==> src/rtl/spi_pkg.sv <==
// Shared constants and types for the SPI slave block.
package spi_pkg;

   localparam int DEF_DATA_WIDTH  = 8;
   localparam int DEF_SYNC_STAGES = 2;

   // System clock period in ns (20 MHz)
   localparam int CLK_PERIOD_NS = 50;

   localparam bit CPOL      = 1'b0;
   localparam bit CPHA      = 1'b0;
   localparam bit MSB_FIRST = 1'b1;

   typedef enum logic {
      ST_IDLE   = 1'b0,
      ST_ACTIVE = 1'b1
   } spi_state_t;

endpackage

==> src/rtl/spi_sync_edge.sv <==
// N-stage synchronizer for one asynchronous input, followed by a registered
// copy used to flag rising and falling edges of the synchronized level.
module spi_sync_edge #(
   parameter int   STAGES    = 2,
   parameter logic RESET_VAL = 1'b0
) (
   input  logic clk,
   input  logic reset_n,
   input  logic din,
   output logic level,
   output logic rise,
   output logic fall
);

   logic [STAGES-1:0] sync_q;
   logic              prev_q;

   always_ff @(posedge clk or negedge reset_n) begin
      if (!reset_n) begin
         sync_q <= {STAGES{RESET_VAL}};
         prev_q <= RESET_VAL;
      end else begin
         sync_q <= {sync_q[STAGES-2:0], din};
         prev_q <= sync_q[STAGES-1];
      end
   end

   assign level = sync_q[STAGES-1];
   assign rise  = sync_q[STAGES-1] & ~prev_q;
   assign fall  = ~sync_q[STAGES-1] & prev_q;

endmodule

==> src/rtl/spi_slave.sv <==
// Mode-0, MSB-first byte-oriented SPI slave oversampled on clk_system.
// Define SPI_MISO_TRISTATE_EN to float miso while deselected.
module spi_slave
   import spi_pkg::*;
#(
   parameter int DATA_WIDTH  = DEF_DATA_WIDTH,
   parameter int SYNC_STAGES = DEF_SYNC_STAGES
) (
   input  logic                  clk_system,
   input  logic                  reset_n,
   input  logic                  mosi,
   input  logic                  sclk,
   input  logic                  slave_select_n,
   input  logic                  latch,
   input  logic [DATA_WIDTH-1:0] wr_data,
   output logic                  miso,
   output logic [DATA_WIDTH-1:0] rd_data,
   output logic                  new_data
);

   localparam int                CNT_W    = $clog2(DATA_WIDTH);
   localparam logic [CNT_W-1:0] LAST_BIT = CNT_W'(DATA_WIDTH - 1);

   logic sclk_lvl, sclk_rise, sclk_fall;
   logic mosi_lvl, mosi_rise, mosi_fall;
   logic ss_lvl, ss_rise, ss_fall;
   logic sync_unused;

   spi_sync_edge #(.STAGES(SYNC_STAGES), .RESET_VAL(1'b0)) u_sync_sclk (
      .clk     (clk_system),
      .reset_n (reset_n),
      .din     (sclk),
      .level   (sclk_lvl),
      .rise    (sclk_rise),
      .fall    (sclk_fall)
   );

   spi_sync_edge #(.STAGES(SYNC_STAGES), .RESET_VAL(1'b0)) u_sync_mosi (
      .clk     (clk_system),
      .reset_n (reset_n),
      .din     (mosi),
      .level   (mosi_lvl),
      .rise    (mosi_rise),
      .fall    (mosi_fall)
   );

   // Select resets to deselected so reset release never looks like a select
   spi_sync_edge #(.STAGES(SYNC_STAGES), .RESET_VAL(1'b1)) u_sync_ss (
      .clk     (clk_system),
      .reset_n (reset_n),
      .din     (slave_select_n),
      .level   (ss_lvl),
      .rise    (ss_rise),
      .fall    (ss_fall)
   );

   assign sync_unused = &{1'b0, sclk_lvl, mosi_rise, mosi_fall, ss_rise};

   spi_state_t            state, state_next;
   logic                  do_load, do_clear, do_rx, do_tx;
   logic [DATA_WIDTH-1:0] tx_buf;
   logic [DATA_WIDTH-1:0] tx_shift;
   logic [DATA_WIDTH-1:0] rx_shift;
   logic [CNT_W-1:0]      bit_cnt;
   logic                  reload_pending;

   always_ff @(posedge clk_system or negedge reset_n) begin
      if (!reset_n) begin
         state <= ST_IDLE;
      end else begin
         state <= state_next;
      end
   end

   always_comb begin
      state_next = state;
      do_load    = 1'b0;
      do_clear   = 1'b0;
      do_rx      = 1'b0;
      do_tx      = 1'b0;
      case (state)
         ST_IDLE: begin
            if (ss_fall) begin
               do_load    = 1'b1;
               state_next = ST_ACTIVE;
            end
         end
         ST_ACTIVE: begin
            if (ss_lvl) begin
               do_clear   = 1'b1;
               state_next = ST_IDLE;
            end else begin
               do_rx = sclk_rise;
               do_tx = sclk_fall;
            end
         end
         default: state_next = ST_IDLE;
      endcase
   end

   // A latch strobe only ever touches the buffer; shifting bytes are unaffected
   always_ff @(posedge clk_system or negedge reset_n) begin
      if (!reset_n) begin
         tx_buf         <= '0;
         tx_shift       <= '0;
         rx_shift       <= '0;
         bit_cnt        <= '0;
         reload_pending <= 1'b0;
         rd_data        <= '0;
         new_data       <= 1'b0;
      end else begin
         new_data <= 1'b0;
         if (latch) begin
            tx_buf <= wr_data;
         end
         if (do_load) begin
            tx_shift       <= latch ? wr_data : tx_buf;
            rx_shift       <= '0;
            bit_cnt        <= '0;
            reload_pending <= 1'b0;
         end else if (do_clear) begin
            tx_shift       <= '0;
            rx_shift       <= '0;
            bit_cnt        <= '0;
            reload_pending <= 1'b0;
         end else begin
            if (do_rx) begin
               rx_shift <= {rx_shift[DATA_WIDTH-2:0], mosi_lvl};
               if (bit_cnt == LAST_BIT) begin
                  bit_cnt        <= '0;
                  rd_data        <= {rx_shift[DATA_WIDTH-2:0], mosi_lvl};
                  new_data       <= 1'b1;
                  reload_pending <= 1'b1;
               end else begin
                  bit_cnt <= bit_cnt + CNT_W'(1);
               end
            end
            // Falling edge after a completed byte starts the next byte from the buffer
            if (do_tx) begin
               if (reload_pending) begin
                  tx_shift       <= latch ? wr_data : tx_buf;
                  reload_pending <= 1'b0;
               end else begin
                  tx_shift <= {tx_shift[DATA_WIDTH-2:0], 1'b0};
               end
            end
         end
      end
   end

`ifdef SPI_MISO_TRISTATE_EN
   assign miso = ss_lvl ? 1'bz : tx_shift[DATA_WIDTH-1];
`else
   assign miso = ss_lvl ? 1'b0 : tx_shift[DATA_WIDTH-1];
`endif

endmodule

==> config.mk <==
export PLATFORM = ihp-sg13g2
export DESIGN_NAME = spi_slave
export DESIGN_NICKNAME = d
export VERILOG_FILES = /design/src/rtl/spi_pkg.sv /design/src/rtl/spi_sync_edge.sv /design/src/rtl/spi_slave.sv
export SDC_FILE = /design/constraint.sdc
export NUM_CORES = 1
export LEC_CHECK = 0
export ABC_AREA = 1
export BUFFER_PORTS_ARGS = -buffer_cell sg13g2_buf_2
export CORE_AREA = 22 22 141 144
export CTS_BUF_LIST = sg13g2_buf_8
export DETAILED_ROUTE_END_ITERATION = 8
export DIE_AREA = 0 0 163 166
export HOLD_SLACK_MARGIN = 0.03
export SYNTH_ARGS = -nofsm -noshare
export SYNTH_HDL_FRONTEND = slang
export SYNTH_HIERARCHICAL = 1
export SYNTH_SLANG_ARGS = --single-unit
==> constraint.sdc <==
create_clock -name clk_system -period 1.3 [get_ports clk_system]
set_clock_uncertainty 0.2 [all_clocks]
set_input_delay 0 -clock clk_system [delete_from_list [all_inputs] [get_ports clk_system]]
set_output_delay 0 -clock clk_system [all_outputs]
set_load 0.05 [all_outputs]
* After elaboration in Yosys (flattened, before gate mapping)
Index checks and enable logic that the tools add are counted.
** Word-level totals
- Register bits after elaboration :: 45
- Input bits :: 14
- Word-level logic and storage cells :: 60
** Operators by class
- Add/sub/neg operators :: 1
- Equal/unequal tests :: 1
- Mux-type cells :: 33
- Bitwise gates (word level) :: 9
- Reduce and logical (&&, ||, !) cells :: 3
** Operator list (count)
- 8-bit two-way mux :: 5
- 7-bit two-way mux :: 3
- 1-bit two-way mux :: 20
- 3-bit two-way mux :: 4
- 1-bit NOT :: 6
- 3-bit nonzero test :: 2
- 4-bit AND reduction :: 1
- 3-bit by 1-bit adder with 3-bit output (second input constant) :: 1
- 1-bit bitwise AND :: 3
- 3-bit equality test (second input constant) :: 1
- 1-bit one-hot mux with 2 select lines :: 1

* Longest topological paths before layout
Gate-level depths: netlist (run 1).
- Depth after elaboration :: 9
- Gate-level depth with buffers :: 9
- Gate-level depth less buffers :: 9

* Modules after synthesis
The synthesis (run 1) kept the hierarchy.
** Modules (own cells, without submodules)
- spi_slave :: instances 1, cells each 180, area an instance 3006.4 µm², sequential area each 1812.6 µm²
- spi_sync_edge (u_sync_mosi ...) :: instances 2, cells each 7, area an instance 183.3 µm², sequential area each 147.0 µm²
- spi_sync_edge (u_sync_ss) :: instances 1, cells each 8, area an instance 192.3 µm², sequential area each 147.0 µm²

* Least setup slack after synthesis (run 1)
Ideal clock, no wire load.
- Kind :: register -> register
- Start point :: register u_sync_ss.sync_q[1]
- End point :: register tx_shift[1]
- Setup time :: 0.120 ns
- Arrival time :: 0.763 ns
- Data required time :: 0.980 ns
- Setup slack :: 0.217 ns
- Cell stages (with the launch flop) :: 10
- Buffers on the path :: 0
- Period minus slack after synthesis :: 1.083 ns
- Path through :: dfrbpq_1 -> inv_4 -> nor2_2 -> nand2_2 -> nand2_2 -> inv_2 -> nand2_2 -> inv_4 -> nand2b_1 -> nor2b_1
** Between the ends
- Word-level cells in the longest chain between the ends :: 5
- Elaborated cells between the ends (all ways) :: 11
- Those cells by class :: mux: 8; bitwise: 2; reduce/logical: 1
** Ends and longest elaborated chain
- from (decl) :: RTL line spi_sync_edge.sv:15 : logic [STAGES-1:0] sync_q;
- from (signal assigned) :: RTL line spi_sync_edge.sv:20 : sync_q <= {STAGES{RESET_VAL}};
- from (signal assigned) :: RTL line spi_sync_edge.sv:23 : sync_q <= {sync_q[STAGES-2:0], din};
- 1-bit NOT * :: RTL line spi_sync_edge.sv:30 : assign fall = ~sync_q[STAGES-1] & prev_q;
- 1-bit bitwise AND * :: RTL line spi_sync_edge.sv:30
- via ss_fall :: RTL line spi_slave.sv:26 : logic ss_lvl, ss_rise, ss_fall;
- 1-bit two-way mux * :: RTL line spi_slave.sv:83 : if (ss_fall) begin
- 1-bit two-way mux * :: RTL line spi_slave.sv:81 : case (state)
- 3-bit nonzero test (no line) or 8-bit two-way mux (tied branches)
- to (signal assigned) :: RTL line spi_slave.sv:117 : tx_shift <= latch ? wr_data : tx_buf;
- to (signal assigned) :: RTL line spi_slave.sv:141 : tx_shift <= latch ? wr_data : tx_buf;
- to (signal assigned) :: RTL line spi_slave.sv:144 : tx_shift <= {tx_shift[DATA_WIDTH-2:0], 1'b0};
- to (decl) :: RTL line spi_slave.sv:62 : logic [DATA_WIDTH-1:0] tx_shift;
Mark *: on every way through the listed nets, which the timed path passes. The rest lies on a longest branch.
A chain may end at the register's enable or synchronous reset.

* Worst setup path after layout (run 1)
- Start point :: input wr_data[1]
- End point :: register tx_shift[1]
** Between the ends
- Word-level cells in the longest chain between the ends :: 5
** Ends and longest elaborated chain
- from (decl) :: RTL line spi_slave.sv:15 : input logic [DATA_WIDTH-1:0] wr_data,
- 8-bit two-way mux * :: RTL line spi_slave.sv:117, spi_slave.sv:141
- 8-bit two-way mux :: RTL line spi_slave.sv:140 : if (reload_pending) begin
- 8-bit two-way mux :: RTL line spi_slave.sv:139 : if (do_tx) begin
- 8-bit two-way mux :: RTL line spi_slave.sv:121 : end else if (do_clear) begin
- 8-bit two-way mux * :: RTL line spi_slave.sv:116 : if (do_load) begin
Every way passes the cells marked *; elsewhere a longest branch is shown, timed or not. The select of a mux whose other input is x is not followed.

==> results of run 1 <==
-- worst reg2reg max path, delay by kind of cell, from the launching register on --
family	cells	stage delay, ns
and+or+nand+nor	7	0.43
buffers and inverters	3	0.24
DFF	1	0.20
-- power by group --
part | switching, mW | internal [mW] | total (mW)
clock network | 0.348 | 0.515 | 0.864
logic | 0.144 | 0.153 | 0.297
registers | 0.0323 | 2.00 | 2.04
total | 0.524 | 2.67 | 3.20
-- per-layer routing --
layer   vias to the layer above  routed length (um)  part of all wire, %  GRT usage [%]
Metal2                      617                2959                   53          7.115
Metal1                      791                   -                    -              -
Metal5                        -                   0                    0              0
Metal4                        0                  28                 0.50              0
Metal3                        7                2564                   46          5.226
-- cell type report --
| cell class | count | area [um^2] | area share (%) |
|---|---|---|---|
| Sequential cell | 45 | 2205 | 50.82 |
| Inverter | 23 | 152.4 | 3.513 |
| Clock inverter | 3 | 16.33 | 0.3764 |
| Timing Repair Buffer | 60 | 676.8 | 15.60 |
| Clock buffer | 9 | 212.3 | 4.893 |
| Multi-Input combinational cell | 124 | 1076 | 24.80 |
-- stage by stage --
| step | instance area (um^2) | cells | utilization, % | worst slack, ns |
|---|---|---|---|---|
| 5_1_grt | 4338 | 264 | 30.25 | 0.01110 |
| 4_1_cts | 4393 | 268 | 30.63 | 0.03505 |
| 3_3_place_gp | 3756 | 231 | 26.19 | 0.1639 |
| 6_report | 4338 | 264 | 30.25 | 0.04578 |
| 2_1_floorplan | 3462 | 195 | - | 0.2415 |
| 3_5_place_dp | 3756 | 231 | 26.19 | 0.1275 |
-- placed cells by master, fill, tap and decap left out, drive strengths merged, types with 6 or more instances in the layout --
cell,n
nor2b,15
dlygate4sd3,21
inv,26
nand3,8
nand2,58
nand4,7
o21ai,19
dfrbpq,45
nand2b,6
nor2,7
buf,48
-- sequential cells by signal, indices dropped and copies added (netlist names) --
signal and flops:
new_data 1, u_sync_sclk/sync_q 2, u_sync_mosi/sync_q 2, tx_buf 8, rx_shift 7, u_sync_ss/prev_q 1, tx_shift 8, reload_pending 1
u_sync_sclk/prev_q 1, bit_cnt 3, state 1, rd_data 8, u_sync_ss/sync_q 2
-- timing repair --
| item | in CTS | in global routing |
|---|---|---|
| hold endpoints to repair | 32 | 1 |
| resized for setup | 0 | 3 |
| setup endpoints to repair | 0 | 5 |
| hold buffers | 25 | 1 |
-- how the worst max path moves through the flow --
stage                              startpoint     endpoint  slack (ns)
final                              wr_data[1]  tx_shift[1]        0.05
after global routing               wr_data[7]  tx_shift[7]        0.01
after CTS                          wr_data[4]  tx_shift[4]        0.04
after detailed placement  u_sync_ss/sync_q[1]  tx_shift[5]        0.13
after global placement    u_sync_ss/sync_q[1]  tx_shift[5]        0.16
after floorplan           u_sync_ss/sync_q[1]  tx_shift[1]        0.24
==> impl_metrics.toml, run 1 <==
[run]
cap_violations = 0

[sta]
slew_violations = 0
finalCritPeriodShare_pct = 96.48
setup_tns_ns = 0
hold_viol_final = 4
timing.hold.ws_ns = -0.01398
relSlewSlack_pct = 91.66
tightestPinTransition_ns = 0.2091
finalSetupViolCount = 0
max_freq_ghz = 0.7973
period_needed_ns = 1.254
rsz0062_at_grt = "no"
drv_fanout = 0

[setup_path]
crit_fanout = 2
crit_chain = "dlygate4sd3_1, buf_2, nand2_1, dlygate4sd3_1, nand2_1, nand3_1, nor2b_1, nor2b_1"
critPathRequiredTime_ns = 1.16
critPathBufInv = 3
r2r-start = "u_sync_ss/sync_q[1]"
arrival_ns = 1.11
cp-start-kind = "input port"
cpMaxStageDelayCell = "dlygate4sd3_1"
cpPeakStageDelay_ns = 0.39
critPathKind = "input port to flop"
rrSetupSlack_ns = 0.14
worstReg2RegEnd = "tx_shift[6]"
worstSetupEndpointType = "flop"
cp_top_family = "buffers and inverters"
cp_num_cells = 8
reg2reg_depth = 10

[min_path]
worstHoldPathType = "input port to flop"
holdPathStages = 4
hp-start = "latch"
whs_endpoint = "tx_buf[2]"

[die]
initial_utilization_pct = 24.14
core-area_mm2 = 0.01434
fp.dieH_um = 166
fp.dieW_um = 163
taps = 0
rows = 32
io_pins = 24
die_area_mm2 = 0.02706

[synthesis]
yosysWarnings = 6
syn_area_mm2 = 0.003462
netlist_instances = 195
syn_avg_cell_area_um2 = 17.75
synthesis.nets = 209

[final_layout]
fill_cells = 965
diodes = 0
layout-drive-gt1-share_pct = 21.97
nets = 277
areaGrowthSynthToFinish_pct = 25.31

[pwr]
power.total_mw = 3.197
powerDensity_mw_per_mm2 = 736.9
leakagePower_nw = 646.8
irDropWorstVdd_uv = 4864

[clock_tree]
cts_tree = "done"
clkTransAtPathRegs_ns = 0.03
htree_levels = 3
cts_made_buffers = 9
root_buffer = "buf_8"
clkSinkCount = 45
post-cts-setup-buffer-count = 0
clk_path_buf_depth = 2
clk_latency_ns = 0.17

[global_routing]
antenna_found_initial = 0
grt_pass1_wl_um = 9108
grt_use_total_pct = 3.040
grt_max_degree = 9
gr-total-overflow = 0
grt_pass1_vias = 1538

[detailed_routing]
postRouteAntennaNets = 0
wire_per_inst_um = 21.03
finalWirelength_um = 5553
num_vias = 1415
dr.pass1.iters = 4
remaining_drc_errors = 0
viasPerCell = 5.360
drt_iter0_markers = 54

[placement]
gp_congestion = 0.4922
dp_hpwl_um = 3966
io_buffers = 23

[outcome]
status = "finished, violations left"
violations = "negative hold slack"
(Power assumes the default switching activity.)
==> inputs of run 2 (changes only) <==
Settings changed: CTS_BUF_LIST sg13g2_buf_8 to default.
==> run 2 against run 1 <==
The run now ends clean; clock power shrank 35%; clock-buffer cell count is the same; final cell count grew 2.7%; sequential power is essentially flat; wire length grew 0.61%; critical path depth is the same; cell area grew 0.50%; global-route usage is essentially flat; via count grew 2.0%; maximum frequency grew 3.1%.
==> impl_metrics.toml, run 2 (same netlist as run 1, synthesis figures left out) <==
[setup_path]
worstSetupEndpointType = "flop"
r2r-start = "u_sync_ss/sync_q[1]"
critPathBufInv = 3
cpMaxStageDelayCell = "dlygate4sd3_1"
startpoint = "wr_data[4]"
critPathKind = "input port to flop"
critPathRequiredTime_ns = 1.22
crit_fanout = 2
arrival_ns = 1.14
crit_chain = "dlygate4sd3_1, buf_2, nand2_1, dlygate4sd3_1, nand2_1, nand3_1, nor2b_1, nor2b_1"
cp-start-kind = "input port"
cp_top_family = "buffers and inverters"
cpPeakStageDelay_ns = 0.39

[detailed_routing]
postRouteAntennaNets = 0
wl_metal2_um = 3065
remaining_drc_errors = 0
num_vias = 1443
drt_iter0_markers = 54
wire_per_inst_um = 20.62
metal4_length_um = 32
viasPerCell = 5.325
wl_metal3_um = 2484
finalWirelength_um = 5587
dr.pass1.iters = 4

[final_layout]
nets = 284
areaGrowthSynthToFinish_pct = 25.94
diodes = 0
fill_cells = 958
mostFrequentLayoutCell = "nand2_1"
multi_input_area_mm2 = 0.001065
layout.area.seq_mm2 = 0.002205
layout_common_cells = "nand2_1, dfrbpq_1, dlygate4sd3_1, buf_2"
largestRegisters = "rd_data x8, tx_buf x8, tx_shift x8"
layout-drive-gt1-share_pct = 20.30
final_area_mm2 = 0.004360

[placement]
dp_hpwl_um = 3966
io_buffers = 23
detailed_place.area_mm2 = 0.003756
gp_congestion = 0.4922

[global_routing]
antenna_found_initial = 0
grt_pass1_wl_um = 9072
grt_max_degree = 9
grt_pass1_vias = 1530
gr-total-overflow = 0
grt_use_total_pct = 3.029

[clock_tree]
cts_resized = 0
htree_levels = 3
root_buffer = "buf_4"
cts_made_buffers = 9
clk_latency_ns = 0.23
clk_path_buf_depth = 2
clkTransAtPathRegs_ns = 0.05
clkSinkCount = 45
cts_tree = "done"

[die]
fp.dieW_um = 163
core-area_mm2 = 0.01434
initial_utilization_pct = 24.14
fp.dieH_um = 166
io_pins = 24
taps = 0
die_area_mm2 = 0.02706
rows = 32

[sta]
rsz0062_at_grt = "no"
max_freq_ghz = 0.8220
setup_tns_ns = 0
hold_viol_final = 0
finalSetupViolCount = 0
slew_violations = 0
drv_fanout = 0
tightestPinTransition_ns = 0.2086
finalCritPeriodShare_pct = 93.58
relSlewSlack_pct = 91.68
period_needed_ns = 1.217

[pwr]
leakagePower_nw = 646.1
powerDensity_mw_per_mm2 = 665.1
irDropWorstVdd_uv = 6113

[outcome]
status = "completed"

[min_path]
worstHoldPathType = "flop to flop"
hp-start = "u_sync_ss/sync_q[1]"

[run]
cap_violations = 0
-- run 2: path summary, 6_finish.rpt --
kind	end	slack, ns	cells past startpoint
max	tx_shift[4]	0.08	8
min	u_sync_ss/prev_q	0.03	0
max reg2reg	tx_shift[5]	0.13	10
min reg2reg	u_sync_ss/prev_q	0.03	0
max in group asynchronous	rd_data[4]	0.33	4
min in group asynchronous	tx_buf[0]	0.16	2
-- run 2: through the flow --
stage / hold WS, ns / setup WS (ns) / power [mW] / utilization, % / instances
floorplan: -0.1678 / 0.2415 / 2.220 / - / 195
global placement: -0.1078 / 0.1639 / 2.302 / 26.19 / 231
detailed placement: -0.1074 / 0.1275 / 2.306 / 26.19 / 231
CTS: 0.03118 / 0.09596 / 2.911 / 30.17 / 269
global route: 0.04868 / 0.02563 / 3.007 / 30.40 / 271
finish: 0.03448 / 0.08349 / 2.900 / 30.40 / 271
-- run 2: repair_timing --
action                                  4_1_cts  5_1_grt
endpoints found under the setup margin        0        0
hold endpoints to repair                     36        2
hold buffers                                 26        2
setup buffers                                 0        0
-- run 2: where the power goes --
part           switching, mW  internal [mW]
clock                  0.303          0.261
combinational          0.143          0.163
sequential            0.0326           2.00
total                  0.479           2.42
-- run 2: final cells by class --
cell class / instances / share of cell area (%)
inverter: 23 / 3.496
clock inverter: 3 / 0.3745
timing repair buffer: 67 / 18.14
clock buffer: 9 / 2.996
sequential: 45 / 50.56
multi-input combinational: 124 / 24.43
-- run 2: routing by layer --
layer / global-route usage, % / part of all wire (%)
Metal5: 0 / 0.11
Metal4: 0 / 0.57
Metal3: 4.979 / 44
Metal2: 7.379 / 55
==> inputs of run 3 (changes only) <==
Settings changed: PLACE_DENSITY from default to 0.53.
==> run 3 against run 2 <==
Non-clock buffer count fell by 2; sequential cell count unchanged; largest power group unchanged; highest routed layer is now Metal3; wire length is 0.98% lower; register-to-register slack improved by 0.02 ns; clock power down 1%; combinational power is 3% lower; worst setup slack worse by 0.0080 ns; via count is 4.0% lower; final cell count down 0.74%; cell area decreased by 0.79%; global-route usage about the same.
==> impl_metrics.toml, run 3 (same netlist as run 1, synthesis figures left out) <==
[sta]
max_freq_ghz = 0.8167
relSlewSlack_pct = 90.93
rsz0062_at_grt = "no"
hold_viol_final = 0
period_needed_ns = 1.225
drv_fanout = 0
worst_slack_ns = 0.07549
slew_violations = 0
finalSetupViolCount = 0
finalCritPeriodShare_pct = 94.19
tightestPinTransition_ns = 0.2275
setup_tns_ns = 0

[final_layout]
nets = 282
diodes = 0
largestRegisters = "rd_data x8, tx_buf x8, tx_shift x8"
mostFrequentLayoutCell = "nand2_1"
final_util_pct = 30.16
layout_common_cells = "nand2_1, dfrbpq_1, buf_2"
layout-drive-gt1-share_pct = 20.82
areaGrowthSynthToFinish_pct = 24.95
stdcell_count = 269

[die]
io_pins = 24
die_area_mm2 = 0.02706
core-area_mm2 = 0.01434
rows = 32
fp.dieW_um = 163
initial_utilization_pct = 24.14
taps = 0
fp.dieH_um = 166

[placement]
placed_cells = 232
dp_hpwl_um = 3955
pre_cts_ws_ns = 0.1507
gp_congestion = 0.4813
io_buffers = 23

[clock_tree]
clk_latency_ns = 0.23
clkTransAtPathRegs_ns = 0.04
cts_made_buffers = 9
htree_levels = 3
clkSinkCount = 45
root_buffer = "buf_4"
clk_path_buf_depth = 2
cts_resized = 0
cts_tree = "done"

[global_routing]
grt_pass1_wl_um = 9144
gr-total-overflow = 0
grt_busiest_layer = "Metal2"
antenna_found_initial = 0
grt_use_total_pct = 2.985
grtUsagemetal3_pct = 4.914
metal2_usage_pct = 7.263
grt_pass1_vias = 1527
use_metal4_pct = 0
grt_max_degree = 9

[pwr]
irDropWorstVdd_uv = 5852
powerDensity_mw_per_mm2 = 667.2
leakagePower_nw = 647.5

[setup_path]
critPathBufInv = 3
crit_chain = "dlygate4sd3_1, buf_2, nand2_1, dlygate4sd3_1, o21ai_1, nand3_1, o21ai_1"
critPathKind = "input port to flop"
cp_top_family = "buffers and inverters"
cpMaxStageDelayCell = "dlygate4sd3_1"
critPathRequiredTime_ns = 1.20
rrSetupSlack_ns = 0.15
cp-start-kind = "input port"
crit_fanout = 2
cpPeakStageDelay_ns = 0.38
worstSetupEndpointType = "flop"
arrival_ns = 1.12

[detailed_routing]
wl_metal2_um = 3174
remaining_drc_errors = 0
wl_metal3_um = 2357
drt_iter0_markers = 29
num_vias = 1386
dr.pass1.iters = 4
viasPerCell = 5.152
postRouteAntennaNets = 0
metal4_length_um = 0
wire_per_inst_um = 20.57
finalWirelength_um = 5532

[run]
cap_violations = 0

[min_path]
worstHoldPathType = "flop to flop"

[outcome]
status = "completed"
## run 3: final cells by class
type                       instances  area (um^2)
clock buffer                       9        130.6
timing repair buffer              65        756.6
multi-input combinational        124         1065
fill                             965        10020
inverter                          23        152.4
sequential                        45         2205
clock inverter                     3        16.33
## run 3: repair_timing
action,in CTS,in global routing
hold buffers,25,0
hold endpoints to repair,31,0
setup buffers,0,0
endpoints found under the setup margin,0,0
## run 3: report_power, final
part,switching [mW],internal (mW)
sequential,0.0334,2.00
combinational,0.139,0.159
clock,0.296,0.261
total,0.468,2.42
## run 3: path summary, 6_finish.rpt
kind,to,depth (start not counted),startpoint
min,u_sync_ss/prev_q,0,u_sync_ss/sync_q[1]
max in group asynchronous,tx_buf[1],4,reset_n
min reg2reg,u_sync_ss/prev_q,0,u_sync_ss/sync_q[1]
max,tx_shift[0],7,wr_data[0]
min in group asynchronous,tx_buf[0],2,reset_n
max reg2reg,tx_shift[6],10,u_sync_ss/sync_q[1]
## run 3: per-stage QoR
stage	instance area, um^2	power [mW]	hold slack (ns)
4_1_cts	4326	2.914	0.03010
2_1_floorplan	3462	2.220	-0.1678
6_report	4326	2.886	0.03401
3_3_place_gp	3770	2.309	-0.1078
5_1_grt	4326	2.991	0.03291
3_5_place_dp	3770	2.309	-0.1083
## run 3: layer usage
layer,vias up,share of wire [%]
Metal5,-,0
Metal4,0,0
Metal3,0,43
Metal2,585,57
Metal1,801,-
